--- config.mk ---
export PLATFORM = ihp-sg13g2
export DESIGN_NAME = pipe_ctrl_unit
export DESIGN_NICKNAME = d
export VERILOG_FILES = /design/src/rtl/pipe_ctrl_unit.sv
export SDC_FILE = /design/constraint.sdc
export NUM_CORES = 1
export LEC_CHECK = 0
export ABC_AREA = 1
export BUFFER_PORTS_ARGS = -buffer_cell sg13g2_buf_4
export CAP_MARGIN = 30
export CORE_ASPECT_RATIO = 1.2
export CORE_MARGIN = 20
export CORE_UTILIZATION = 35
export CTS_CLUSTER_SIZE = 4
export DETAILED_ROUTE_END_ITERATION = 10
export HOLD_SLACK_MARGIN = 0.1
export PLACE_DENSITY_LB_ADDON = 0.3
export SLEW_MARGIN = 20
export SYNTH_ARGS = -nofsm -noshare
export SYNTH_HDL_FRONTEND = slang
export SYNTH_SLANG_ARGS = --single-unit
--- constraint.sdc ---
create_clock -name clk_i -period 2.6 [get_ports clk_i]
set_input_delay 0.13 -clock clk_i [delete_from_list [all_inputs] [get_ports clk_i]]
set_output_delay 0.13 -clock clk_i [all_outputs]
set_load 0.005 [all_outputs]
--- src/rtl/pipe_ctrl_unit.sv ---
// ID-stage control unit for a 5-stage RV32 pipeline: opcode decode, load-use stall,
// branch flush and the ID/EX, EX/MEM, MEM/WB control registers.
module pipe_ctrl_unit #(
  parameter int REG_ADDR_W = 5,
  parameter int ALUOP_W    = 2,
  parameter int HAZARD_EN  = 1
) (
  input  logic                  clk_i,
  input  logic                  rst_i,
  input  logic [6:0]            op_i,
  input  logic [REG_ADDR_W-1:0] rs1_addr_i,
  input  logic [REG_ADDR_W-1:0] rs2_addr_i,
  input  logic [REG_ADDR_W-1:0] rd_addr_i,
  input  logic                  branch_taken_i,
  output logic                  stall_o,
  output logic                  pc_write_o,
  output logic                  ifid_write_o,
  output logic                  ifid_flush_o,
  output logic                  id_branch_o,
  output logic                  illegal_o,
  output logic                  illegal_sticky_o,
  output logic [ALUOP_W-1:0]    ex_alu_op_o,
  output logic                  ex_alu_src_o,
  output logic                  ex_mem_read_o,
  output logic [REG_ADDR_W-1:0] ex_rd_addr_o,
  output logic                  mem_read_o,
  output logic                  mem_write_o,
  output logic [REG_ADDR_W-1:0] mem_rd_addr_o,
  output logic                  wb_reg_write_o,
  output logic                  wb_mem_reg_o,
  output logic [REG_ADDR_W-1:0] wb_rd_addr_o
);

  localparam logic [6:0] OP_NOP = 7'b0000000;
  localparam logic [6:0] OP_R   = 7'b0110011;
  localparam logic [6:0] OP_I   = 7'b0010011;
  localparam logic [6:0] OP_LD  = 7'b0000011;
  localparam logic [6:0] OP_ST  = 7'b0100011;
  localparam logic [6:0] OP_BEQ = 7'b1100011;

  logic                  w_reg_write;
  logic                  w_mem_reg;
  logic                  w_mem_read;
  logic                  w_mem_write;
  logic [ALUOP_W-1:0]    w_alu_op;
  logic                  w_alu_src;
  logic                  w_branch;
  logic                  w_illegal;
  logic                  w_rw_eff;
  logic                  w_hazard;
  logic                  w_stall;

  logic                  r_ex_reg_write;
  logic                  r_ex_mem_reg;
  logic                  r_ex_mem_read;
  logic                  r_ex_mem_write;
  logic [ALUOP_W-1:0]    r_ex_alu_op;
  logic                  r_ex_alu_src;
  logic [REG_ADDR_W-1:0] r_ex_rd;
  logic                  r_mem_reg_write;
  logic                  r_mem_mem_reg;
  logic                  r_mem_mem_read;
  logic                  r_mem_mem_write;
  logic [REG_ADDR_W-1:0] r_mem_rd;
  logic                  r_wb_reg_write;
  logic                  r_wb_mem_reg;
  logic [REG_ADDR_W-1:0] r_wb_rd;
  logic                  r_sticky;

  always_comb begin
    w_reg_write = 1'b0;
    w_mem_reg   = 1'b0;
    w_mem_read  = 1'b0;
    w_mem_write = 1'b0;
    w_alu_op    = ALUOP_W'(0);
    w_alu_src   = 1'b0;
    w_branch    = 1'b0;
    w_illegal   = 1'b0;
    case (op_i)
      OP_NOP: w_alu_op = ALUOP_W'(2);
      OP_R: begin
        w_reg_write = 1'b1;
        w_alu_op    = ALUOP_W'(2);
      end
      OP_I: begin
        w_reg_write = 1'b1;
        w_alu_src   = 1'b1;
      end
      OP_LD: begin
        w_reg_write = 1'b1;
        w_mem_reg   = 1'b1;
        w_mem_read  = 1'b1;
        w_alu_src   = 1'b1;
      end
      OP_ST: begin
        w_mem_write = 1'b1;
        w_alu_src   = 1'b1;
      end
      OP_BEQ: begin
        w_alu_op = ALUOP_W'(1);
        w_branch = 1'b1;
      end
      default: w_illegal = 1'b1;
    endcase
  end

  // x0 is hardwired zero, so a write to it is dropped and the rd field is not carried
  assign w_rw_eff = w_reg_write & (rd_addr_i != '0);
  assign w_hazard = r_ex_mem_read & (r_ex_rd != '0) &
                    ((r_ex_rd == rs1_addr_i) | (r_ex_rd == rs2_addr_i));
  assign w_stall  = (HAZARD_EN != 0) ? w_hazard : 1'b0;

  always_ff @(posedge clk_i) begin
    if (!rst_i) begin
      r_ex_reg_write  <= 1'b0;
      r_ex_mem_reg    <= 1'b0;
      r_ex_mem_read   <= 1'b0;
      r_ex_mem_write  <= 1'b0;
      r_ex_alu_op     <= ALUOP_W'(0);
      r_ex_alu_src    <= 1'b0;
      r_ex_rd         <= '0;
      r_mem_reg_write <= 1'b0;
      r_mem_mem_reg   <= 1'b0;
      r_mem_mem_read  <= 1'b0;
      r_mem_mem_write <= 1'b0;
      r_mem_rd        <= '0;
      r_wb_reg_write  <= 1'b0;
      r_wb_mem_reg    <= 1'b0;
      r_wb_rd         <= '0;
      r_sticky        <= 1'b0;
    end else begin
      if (w_stall) begin
        r_ex_reg_write <= 1'b0;
        r_ex_mem_reg   <= 1'b0;
        r_ex_mem_read  <= 1'b0;
        r_ex_mem_write <= 1'b0;
        r_ex_alu_op    <= ALUOP_W'(0);
        r_ex_alu_src   <= 1'b0;
        r_ex_rd        <= '0;
      end else begin
        r_ex_reg_write <= w_rw_eff;
        r_ex_mem_reg   <= w_mem_reg;
        r_ex_mem_read  <= w_mem_read;
        r_ex_mem_write <= w_mem_write;
        r_ex_alu_op    <= w_alu_op;
        r_ex_alu_src   <= w_alu_src;
        r_ex_rd        <= w_rw_eff ? rd_addr_i : '0;
      end
      r_mem_reg_write <= r_ex_reg_write;
      r_mem_mem_reg   <= r_ex_mem_reg;
      r_mem_mem_read  <= r_ex_mem_read;
      r_mem_mem_write <= r_ex_mem_write;
      r_mem_rd        <= r_ex_rd;
      r_wb_reg_write  <= r_mem_reg_write;
      r_wb_mem_reg    <= r_mem_mem_reg;
      r_wb_rd         <= r_mem_rd;
      r_sticky        <= r_sticky | w_illegal;
    end
  end

  assign stall_o          = w_stall;
  assign pc_write_o       = ~w_stall;
  assign ifid_write_o     = ~w_stall;
  assign ifid_flush_o     = w_branch & branch_taken_i & ~w_stall;
  assign id_branch_o      = w_branch;
  assign illegal_o        = w_illegal;
  assign illegal_sticky_o = r_sticky;
  assign ex_alu_op_o      = r_ex_alu_op;
  assign ex_alu_src_o     = r_ex_alu_src;
  assign ex_mem_read_o    = r_ex_mem_read;
  assign ex_rd_addr_o     = r_ex_rd;
  assign mem_read_o       = r_mem_mem_read;
  assign mem_write_o      = r_mem_mem_write;
  assign mem_rd_addr_o    = r_mem_rd;
  assign wb_reg_write_o   = r_wb_reg_write;
  assign wb_mem_reg_o     = r_wb_mem_reg;
  assign wb_rd_addr_o     = r_wb_rd;

endmodule

== After elaboration in Yosys (flattened, before gate mapping) ==
Cells that the tools add are included.

* Register bits after elaboration: 27
* Bits in latches: 0
* RAM bits: 0
* ROM bits: 0
* Input port bits: 25
* Output and inout bits: 30
* Memories: 0

* Add/sub/neg operators: 0
* Multiply operators: 0
* Divide/modulo/power cells: 0
* Order comparisons: 0
* Equality and inequality tests: 7
* Shift-type cells: 0
* Mux-type cells: 7
* Bitwise operators: 10
* Reduce and logical (&&, ||, !) cells: 9

{| class="wikitable"
|+ Operator list
! operator !! number
|-
| 7-bit by 6-bit equality test with 1-bit output (second input constant) || 2
|-
| 5-bit equality test || 2
|-
| 5-bit nonzero test || 2
|-
| 3-bit OR reduction || 3
|-
| 7-bit by 2-bit equality test with 1-bit output (second input constant) || 1
|-
| 7-bit by 5-bit equality test with 1-bit output (second input constant) || 1
|-
| 7-bit equality test (second input constant) || 1
|-
| 7-bit zero test || 1
|-
| 1-bit 2-to-1 mux || 6
|-
| 6-bit OR reduction || 1
|-
| 1-bit bitwise AND || 5
|-
| 2-bit case mux with 2 select lines || 1
|-
| 2-bit OR reduction || 2
|-
| 1-bit inverter || 3
|-
| 1-bit bitwise OR || 2
|}

== Depth between registers and ports, before layout ==
Gate-level depths: netlist of run 1.

* Word-level depth: 6
* Mapped depth: 8
* Depth with buffers taken out: 8

== Least setup slack after synthesis of run 1 ==
Ideal clock, no wire load.

* Kind: register to register
* Start: register r_ex_rd[4] (netlist: ex_rd_addr_o[4])
* End: register r_ex_rd[0] (netlist: ex_rd_addr_o[0])
* Library setup time: 0.128 ns
* Data arrival time: 0.761 ns
* Required time: 2.472 ns
* Setup slack: 1.711 ns
* Cell stages (with the launch flop): 8
* Buffers on the path: 0
* Period minus slack after synthesis: 0.889 ns
* Cell sequence: dfrbpq_1 -> xor2_1 -> nor2_1 -> nand2_1 -> nand2_1 -> nand2_2 -> nand3_1 -> nor2b_1

* Cells in the longest elaborated chain, start to end: 4
* Elaborated cells on any way between the ends: 7

{| class="wikitable"
|+ Ends and longest elaborated chain
! element !! line !! source
|-
| start: declaration || 59 || <nowiki>logic [REG_ADDR_W-1:0] r_ex_rd;</nowiki>
|-
| start signal: assignment || 147 || <nowiki>r_ex_rd <= w_rw_eff ? rd_addr_i : '0;</nowiki>
|-
| 5-bit equality test or 5-bit nonzero test (tied branches) || 110, 109 ||
|-
| 1-bit bitwise OR or 1-bit bitwise AND (tied branches) || 110, 109 ||
|-
| 1-bit bitwise AND (*) || 109 || <nowiki>assign w_hazard = r_ex_mem_read & (r_ex_rd != '0) &</nowiki>
|-
| 3-bit OR reduction (no line) (*) || -- ||
|}

Mark *: on every way between the ends. The rest lies on a longest branch, timed or not.
A chain may end at the register's enable or synchronous reset.

== Worst setup path in the final report of run 1 ==
* Start: register r_ex_rd[4] (netlist: ex_rd_addr_o[4])
* End: output ifid_flush_o

* Cells in the longest elaborated chain, start to end: 5
* Elaborated cells on any way between the ends: 8

{| class="wikitable"
|+ Ends and longest elaborated chain
! element !! line !! source
|-
| 5-bit equality test or 5-bit nonzero test (tied branches) || 110, 109 ||
|-
| 1-bit bitwise OR or 1-bit bitwise AND (tied branches) || 110, 109 ||
|-
| 1-bit bitwise AND (*) || 109 ||
|-
| 1-bit inverter (*) || 164 || <nowiki>assign ifid_flush_o = w_branch & branch_taken_i & ~w_stall;</nowiki>
|-
| 1-bit bitwise AND (*) || 164 ||
|-
| end: declaration || 18 || <nowiki>output logic ifid_flush_o,</nowiki>
|}

Marks and branches as above.

==> results of run 1 <==
-- metal layers --
layer   share of wire, %  wire length (um)  vias up  track usage (%)
Metal1                 -                 -      549                -
Metal2                55              2290      357             11.3
Metal3                44              1820        5             6.78
Metal4              0.51                21        0                0
Metal5                 0                 0        -                0
-- worst register-to-register path: stages, from the launching register on --
cell and delay [ns]:
dfrbpq_1 0.26, xor2_1 0.14, nor2_1 0.04, nand2_1 0.04, nand2_1 0.07, nand2_2 0.08, nand3_1 0.20, nor2b_1 0.10
-- flip-flops by register name, indices dropped and copies added (netlist names) --
signal,cells
ex_rd_addr_o,5
mem_rd_addr_o,5
wb_rd_addr_o,5
ex_alu_op_o,2
ex_alu_src_o,1
ex_mem_read_o,1
illegal_sticky_o,1
mem_read_o,1
mem_write_o,1
r_ex_mem_write,1
r_ex_reg_write,1
r_mem_reg_write,1
wb_mem_reg_o,1
wb_reg_write_o,1
-- how the worst min path moves through the flow --
stage	slack [ns]	end	start	depth (start not counted)
2_1_floorplan	0.22	ex_rd_addr_o[0]$_SDFF_PP0_	rd_addr_i[0]	1
3_3_place_gp	0.24	r_mem_reg_write$_SDFF_PN0_	r_ex_reg_write$_SDFF_PP0_	2
3_5_place_dp	0.25	mem_write_o$_SDFF_PN0_	r_ex_mem_write$_SDFF_PP0_	2
4_1_cts	0.15	ex_mem_read_o$_SDFF_PP0_	op_i[6]	3
5_1_grt	0.14	ex_mem_read_o$_SDFF_PP0_	op_i[6]	3
6_report	0.15	ex_mem_read_o$_SDFF_PP0_	op_i[6]	3
-- timing repair --
action / in CTS / in global routing
hold endpoints to repair: 6 / 0
hold buffers: 6 / 0
setup buffers: 0 / 0
-- cell families after synthesis --
logic type,share of synthesized area [%]
other,0.338
AO/OA/AOI/OAI,0.845
flip-flops,61.6
AND/OR/NAND/NOR,23.0
buffers and inverters,7.52
XOR/XNOR,6.76
-- area by class of cell --
class	count	area [um^2]	share of cell area (%)
sequential	27	1320	40.2
timing repair buffer	62	896	27.3
clock inverter	1	5.44	0.166
tie	27	196	5.96
multi-input combinational	70	657	20.0
clock buffer	5	72.6	2.21
inverter	25	138	4.19
-- power breakdown --
part / internal, W / total, W / switching [W]
logic: 0.0000320 / 0.0000511 / 0.0000191
registers: 0.000562 / 0.000563 / 0.000000831
clock network: 0.0000721 / 0.000151 / 0.0000786
-- stage by stage --
stage	power (W)	util, %
finish	0.000765	58.3
global route	0.000789	58.3
CTS	0.000773	58.3
detailed placement	0.000616	55.2
global placement	0.000615	55.2
floorplan	0.000588	-
-- layout by cell type, fill, tap and decap left out --
cell,instances
dfrbpq_1,27
nor2_1,8
nor4_1,2
nor4_2,1
inv_1,25
inv_2,1
xnor2_1,7
nand2_1,27
a21oi_1,1
o21ai_1,1
buf_1,2
nand2_2,2
nor3_1,3
and3_1,1
dlygate4sd3_1,6
tiehi,27
nand3_1,3
buf_4,59
or2_1,1
xor2_1,3
nor2b_1,9
nor3_2,1
==> impl_metrics.csv, run 1 <==
group,metric,value,unit
run_status,status,"finished clean",
logic_synthesis,synthFlopType,"dfrbpq_1",
sta,maxSlewViolCount,0,
setup_path,critPathMaxFanout,7,
grt,antenna_found_initial,0,
power_and_ir_drop,power.leakage,168,nW
setup_path,rr_startpoint,"ex_rd_addr_o[1]$_SDFF_PP0_",
sta,hold_violations,0,
power_and_ir_drop,p_per_area,233,nW/um^2
detailed_routing,drc,0,
placement,gp_congestion,0.560,
clock_tree,htree_levels,2,
placement,place_area,3110,um^2
detailed_routing,firstDrtPassIters,4,
floorplan,dieHeight,126,um
grt,grt_pass1_vias,926,
sta,hold-worst-slack,0.154,ns
layout,nNetsFinal,243,
detailed_routing,post_drt_wl_per_cell,19.0,um
layout,drive_gt1_share,29.5,%
logic_synthesis,yosysTopAreaCell,"dfrbpq_1",
clock_tree,numCtsBuffers,5,
sta,finalClockSkew,0.00175,ns
floorplan,taps,0,
clock_tree,cts.path.max_buffers,2,
setup_path,critPathKind,"reg -> out",
setup_path,start_kind,"flip-flop",
clock_tree,clk_latency,0.19,ns
grt,grt_max_degree,9,
sta,min_period,1.22,ns
job,maxCapViolCount,0,
setup_path,path_common_cell,"nand2_1",
clock_tree,cts_root_buf,"buf_4",
detailed_routing,drt_iter0_markers,37,
grt,grt-ovfl-total,0,
logic_synthesis,avgSynthCellArea,17.0,um^2
setup_path,endpoint,"ifid_flush_o",
setup_path,worstPathArrival,1.09,ns
layout,final_cells,217,
layout,final_cell_area,3290,um^2
setup_path,r2r_end,"ex_rd_addr_o[1]$_SDFF_PP0_",
logic_synthesis,synthTopCellsByArea,"dfrbpq_1 62%, nand2_1 9.1%, inv_1 6.1%",
layout,syn2layout_area_growth,53.0,%
logic_synthesis,synthesis.area,2150,um^2
detailed_routing,vias,911,
setup_path,critical_path.max_stage_delay,0.25,ns
grt,grt_pass1_wl,6400,um
logic_synthesis,synth_warnings,1,
placement,dp_cells,205,
floorplan,dieArea,14000,um^2
grt,grtUsageTotal,4.39,%
clock_tree,cts_tree,"built",
logic_synthesis,yosysTopAreaCellShare,61.6,%
clock_tree,cts_resized,0,
clock_tree,path_clk_slew,0.05,ns
placement,place_ws,1.53,ns
logic_synthesis,ys_seq_area_share,61.6,%
sta,rsz0062_at_grt,"no",
layout,n_antenna_cell,0,
sta,max_slew.worst_pin.slew,0.207,ns
floorplan,num_io_pins,55,
power_and_ir_drop,max-vdd-ir-drop,1.16,mV
detailed_routing,ant_nets,0,
floorplan,die_x,112,um
floorplan,core,5640,um^2
setup_path,r2r_cells,7,
setup_path,crit_slowest_cell,"dfrbpq_1",
floorplan,row_count,21,
setup_path,critPathLaunch,"ex_rd_addr_o[4]$_SDFF_PP0_",
logic_synthesis,synth-seq-cells,27,
setup_path,path_buf_inv,1,
sta,slew_headroom,91.7,%
logic_synthesis,ys_types,21,
setup_path,worstPathRequired,2.47,ns
sta,setup_slack,1.38,ns
sta,setup_viol,0,
floorplan,initial_core_util,38.1,%
logic_synthesis,synthCells,126,
detailed_routing,wl,4130,um
setup_path,r2r_slack,1.54,ns
worst_hold_path,hold_class,"in -> reg",
setup_path,cp-end-kind,"output pin",
placement,dp_hpwl,3540,um
detailed_routing,vias_per_cell,4.20,
logic_synthesis,synth_common_cells,"27 x dfrbpq_1, 27 x nand2_1, 24 x inv_1, 9 x nor2b_1, 8 x nor2_1",
layout,fill_cells,312,
sta,drv_fanout,0,
sta,fin_crit_sh,46.8,%
placement,portBuffers,54,
setup_path,cp.depth,8,
sta,tns,0,ns
sta,fmax,822,MHz
setup_path,crit_family,"simple AND/OR/NAND/NOR gates",
clock_tree,cts.sinks,27,
setup_path,crit_chain,"xnor2_1 -> nand2_1 -> nor2_1 -> nand2_1 -> nand2_1 -> nand2_2 -> and3_1 -> buf_4",
Note: power is estimated with default switching activity, not from simulation.
==> run 2: changes to the inputs <==
Clock period 2.6 ns to 1.1 ns, I/O delays scaled along.
==> impl_metrics.csv, run 2 (synthesis results as in run 1) <==
group,metric,value,unit
setup_path,crit_family,"simple AND/OR/NAND/NOR gates",
setup_path,path_common_cell,"nand2_2",
layout,layout_common_cells,"60 x buf_4, 27 x tiehi, 26 x nand2_1",
setup_path,path_buf_inv,2,
clock_tree,numCtsBuffers,5,
sta,tns,0,ns
grt,grt_pass1_vias,1006,
floorplan,core,5640,um^2
detailed_routing,post_drt_wl_per_cell,18.8,um
sta,fin_crit_sh,99.4,%
floorplan,row_count,21,
detailed_routing,drc,0,
worst_hold_path,hold_class,"in -> reg",
placement,gp_congestion,0.559,
layout,drive_gt1_share,31.3,%
setup_path,worstPathArrival,1.04,ns
clock_tree,cts_tree,"built",
grt,antenna_found_initial,0,
clock_tree,htree_levels,2,
floorplan,taps,0,
setup_path,cp.depth,8,
worst_hold_path,min_path_cells,4,
detailed_routing,vias,964,
sta,setup_viol,0,
power_and_ir_drop,clkPwrFrac,19.7,%
power_and_ir_drop,p_switching,0.000242,W
floorplan,dieHeight,126,um
placement,dp_cells,205,
setup_path,start_kind,"flip-flop",
layout,n_antenna_cell,0,
power_and_ir_drop,p_per_area,525,nW/um^2
grt,grtUsageTotal,4.68,%
placement,portBuffers,54,
sta,maxSlewViolCount,0,
clock_tree,clk_latency,0.19,ns
detailed_routing,drt_iter0_markers,45,
floorplan,dieArea,14000,um^2
grt,grt_pass1_wl,6910,um
detailed_routing,vias_per_cell,4.14,
sta,rsz0062_at_grt,"yes",
setup_path,r2r_cells,9,
sta,hold-worst-slack,0.116,ns
job,maxCapViolCount,0,
power_and_ir_drop,swShare,13.2,%
setup_path,critPathKind,"reg -> out",
setup_path,crit_slowest_cell,"dfrbpq_2",
power_and_ir_drop,max-vdd-ir-drop,2.51,mV
power_and_ir_drop,p_seq_share,72.9,%
setup_path,critPathMaxFanout,6,
layout,final_cells,233,
sta,fmax,915,MHz
detailed_routing,wl,4380,um
run_status,status,"finished clean",
layout,nNetsFinal,259,
sta,hold_violations,0,
layout,final_cell_area,3470,um^2
layout,syn2layout_area_growth,61.7,%
clock_tree,cts_root_buf,"buf_4",
setup_path,worstPathRequired,1.04,ns
sta,max_slew.worst_pin.slew,0.246,ns
clock_tree,path_clk_slew,0.05,ns
detailed_routing,firstDrtPassIters,4,
power_and_ir_drop,power.leakage,164,nW
setup_path,cp-end-kind,"output pin",
sta,drv_fanout,0,
sta,slew_headroom,90.2,%
placement,place_area,3110,um^2
power_and_ir_drop,intPower,0.00158,W
setup_path,critical_path.max_stage_delay,0.21,ns
floorplan,num_io_pins,55,
placement,place_ws,0.0599,ns
sta,setup_slack,0.00689,ns
floorplan,initial_core_util,38.1,%
clock_tree,cts.sinks,27,
placement,dp_hpwl,3540,um
sta,finalClockSkew,0.00128,ns
clock_tree,cts.path.max_buffers,2,
grt,grt-ovfl-total,0,
setup_path,crit_chain,"buf_2 -> xor2_1 -> nor2_1 -> nand2_1 -> nand2_2 -> nand2_2 -> and3_1 -> buf_4",
detailed_routing,ant_nets,0,
floorplan,die_x,112,um
power_and_ir_drop,p_comb_share,7.4,%
grt,grt_max_degree,9,
layout,fill_cells,286,
sta,min_period,1.09,ns
layout,layout_commonest_cell,"buf_4",
==> run 2: per-stage QoR <==
step	util (%)	power, W
6_report	61.6	0.00183
5_1_grt	61.6	0.00189
4_1_cts	60.3	0.00184
3_5_place_dp	55.2	0.00146
3_3_place_gp	55.2	0.00145
2_1_floorplan	-	0.00139
==> run 2: worst paths after layout <==
| check | start | to | slack [ns] |
|---|---|---|---|
| worst max-delay path | ex_rd_addr_o[4]$_SDFF_PP0_ | ifid_flush_o | 0.007 |
| worst min-delay path | op_i[5] | ex_alu_src_o$_SDFF_PP0_ | 0.12 |
| worst max register to register | ex_rd_addr_o[4]$_SDFF_PP0_ | ex_mem_read_o$_SDFF_PP0_ | 0.09 |
| worst min register to register | r_ex_mem_write$_SDFF_PP0_ | mem_write_o$_SDFF_PN0_ | 0.26 |
==> run 2: layer usage <==
layer / up-vias / global-route usage [%] / routed length [um]
Metal5: - / 0 / 0
Metal4: 0 / 0 / 40
Metal3: 7 / 6.68 / 1780
Metal2: 374 / 12.9 / 2560
Metal1: 583 / - / -
==> run 2: power by group through the flow <==
stage,logic [W],registers (W),clock network [W]
detailed placement,0.000108,0.00135,0
finish,0.000134,0.00133,0.000361
CTS,0.000131,0.00133,0.000383
global route,0.000147,0.00133,0.000413
global placement,0.000105,0.00135,0
floorplan,0.0000430,0.00135,0
==> run 2: layout make-up <==
class	instances	area, um^2	area share, %
Timing Repair Buffer	78	1070	30.7
Sequential cell	27	1330	38.3
Clock buffer	5	72.6	2.09
Inverter	25	138	3.97
Multi-Input combinational cell	70	664	19.1
Clock inverter	1	5.44	0.157
Tie cell	27	196	5.64
==> run 2: worst register-to-register path, stage by stage (launching register included) <==
cell and delay [ns]:
dfrbpq_2 0.21, buf_2 0.08, xor2_1 0.09, nor2_1 0.05, nand2_1 0.05, nand2_2 0.06, nand2_2 0.06, buf_1 0.09
nand3_1 0.12, nor2b_1 0.08
==> run 2: timing repair <==
item,in CTS,in global routing
pin swaps,0,6
endpoints found under the hold margin,11,0
gates resized for setup,4,4
hold buffers,11,0
setup buffers,3,8
endpoints found under the setup margin,2,13
==> run 3: changes to the inputs <==
Settings changed: CAP_MARGIN 30 to not set.
Clock period 1.1 ns to 1 ns, I/O delays scaled along.
==> impl_metrics.csv, run 3 (synthesis results as in run 1) <==
group,metric,value,unit
floorplan,dieHeight,126,um
placement,dp_cells,208,
setup_path,rr_startpoint,"ex_rd_addr_o[0]$_SDFF_PP0_",
sta,setup_viol,12,
clock_tree,cts_tree,"built",
worst_hold_path,hold_class,"in -> reg",
setup_path,critPathMaxFanout,5,
floorplan,die_x,112,um
power_and_ir_drop,power.leakage,155,nW
layout,utilization,63.8,%
grt,grtUsageTotal,4.81,%
job,maxCapViolCount,0,
sta,maxSlewViolCount,0,
layout,final_cell_area,3600,um^2
detailed_routing,wl_metal3,1860,um
setup_path,critPathLaunch,"ex_rd_addr_o[3]$_SDFF_PP0_",
setup_path,worstPathRequired,0.95,ns
setup_path,endpoint,"ifid_flush_o",
sta,finalClockSkew,0.00494,ns
setup_path,cp-end-kind,"output pin",
detailed_routing,drt_iter0_markers,57,
sta,fmax,901,MHz
detailed_routing,vias_per_cell,4.22,
power_and_ir_drop,p_per_area,562,nW/um^2
grt,grt_pass1_wl,7060,um
detailed_routing,drc,0,
clock_tree,numCtsBuffers,5,
clock_tree,cts_root_buf,"buf_4",
floorplan,num_io_pins,55,
placement,place_ws,-0.0575,ns
detailed_routing,ant_nets,0,
clock_tree,path_clk_slew,0.05,ns
floorplan,initial_core_util,38.1,%
power_and_ir_drop,max-vdd-ir-drop,18.6,mV
floorplan,taps,0,
sta,max_slew.worst_pin.slew,0.223,ns
sta,fin_crit_sh,111,%
layout,layout_commonest_cell,"buf_4",
setup_path,r2r_cells,9,
floorplan,row_count,21,
layout,syn2layout_area_growth,67.5,%
layout,final_cells,241,
detailed_routing,wl,4860,um
layout,multiInputGateArea,709,um^2
setup_path,worstPathArrival,1.06,ns
sta,hold_violations,0,
placement,dp_hpwl,3640,um
placement,gp_congestion,0.558,
sta,min_period,1.11,ns
floorplan,dieArea,14000,um^2
clock_tree,clk_latency,0.19,ns
grt,grt_max_degree,9,
clock_tree,htree_levels,2,
sta,tns,-0.836,ns
layout,fill_cells,290,
detailed_routing,firstDrtPassIters,4,
setup_path,critPathKind,"reg -> out",
layout,n_antenna_cell,0,
layout,drive_gt1_share,34.9,%
layout,nNetsFinal,267,
sta,setup_slack,-0.110,ns
grt,grt-ovfl-total,0,
detailed_routing,vias,1017,
detailed_routing,wl_metal4,71,um
detailed_routing,metal2Wirelength,2930,um
placement,place_area,3150,um^2
run_status,violations,"negative setup slack",
layout,seq_area,1330,um^2
run_status,status,"finished with violations",
clock_tree,cts.path.max_buffers,2,
sta,rsz0062_at_grt,"yes",
floorplan,core,5640,um^2
setup_path,r2r_slack,-0.10,ns
grt,antenna_found_initial,0,
sta,drv_fanout,0,
layout,layout_common_cells,"59 x buf_4, 27 x tiehi, 25 x inv_1",
clock_tree,cts.sinks,27,
sta,slew_headroom,91.1,%
setup_path,start_kind,"flip-flop",
grt,grt_pass1_vias,1035,
placement,portBuffers,54,
detailed_routing,post_drt_wl_per_cell,20.1,um
setup_path,r2r_end,"ex_rd_addr_o[4]$_SDFF_PP0_",
[run 3: final cells by class]
type,count,share of cell area [%]
Timing Repair Buffer,86,31.8
Multi-Input combinational cell,70,19.7
Clock buffer,5,2.02
Sequential cell,27,37.0
Tie cell,27,5.45
Inverter,25,3.83
Clock inverter,1,0.151
[run 3: worst max-delay path, cell delays in order (launching register included)]
cell	delay [ns]
dfrbpq_2	0.22
xnor2_1	0.10
nand2_1	0.08
nor2_2	0.08
nand2_2	0.07
nand2_2	0.04
nand2_2	0.06
buf_8	0.09
and3_1	0.07
buf_4	0.07
[run 3: metal layers]
metal | track usage (%) | part of all wire, % | vias up
Metal1 | - | - | 596
Metal2 | 13.5 | 60 | 405
Metal3 | 6.63 | 38 | 16
Metal4 | 0 | 1.5 | 0
Metal5 | 0 | 0 | -
[run 3: how the worst min path moves through the flow]
stage,end,startpoint,cells after the start
after global routing,r_ex_mem_write$_SDFF_PP0_,op_i[5],5
after CTS,r_ex_mem_write$_SDFF_PP0_,op_i[5],5
after detailed placement,ex_rd_addr_o[2]$_SDFF_PP0_,rd_addr_i[2],2
after floorplan,ex_rd_addr_o[0]$_SDFF_PP0_,rd_addr_i[0],1
final,ex_alu_op_o[1]$_SDFF_PP0_,op_i[4],4
after global placement,ex_rd_addr_o[3]$_SDFF_PP0_,rd_addr_i[3],2
[run 3: power breakdown]
part           switching [W]  internal (W)  total, W
combinational      0.0000596     0.0000974  0.000157
clock               0.000212      0.000188  0.000400
sequential        0.00000202       0.00146   0.00146
total               0.000274       0.00175   0.00202
[run 3: stage by stage]
stage          hold WS (ns)  total power [W]
2_1_floorplan         0.140          0.00153
3_3_place_gp          0.207          0.00160
3_5_place_dp          0.208          0.00160
4_1_cts               0.107          0.00202
5_1_grt               0.130          0.00208
6_report              0.125          0.00202
[run 3: repair_timing]
action                                  CTS  global route
hold buffers                             12             0
setup buffers                            12             4
endpoints found under the setup margin   12            16
cloned                                    0             0
pin swaps                                 9             6
hold endpoints to repair                 11             0
gates resized for setup                  11             7
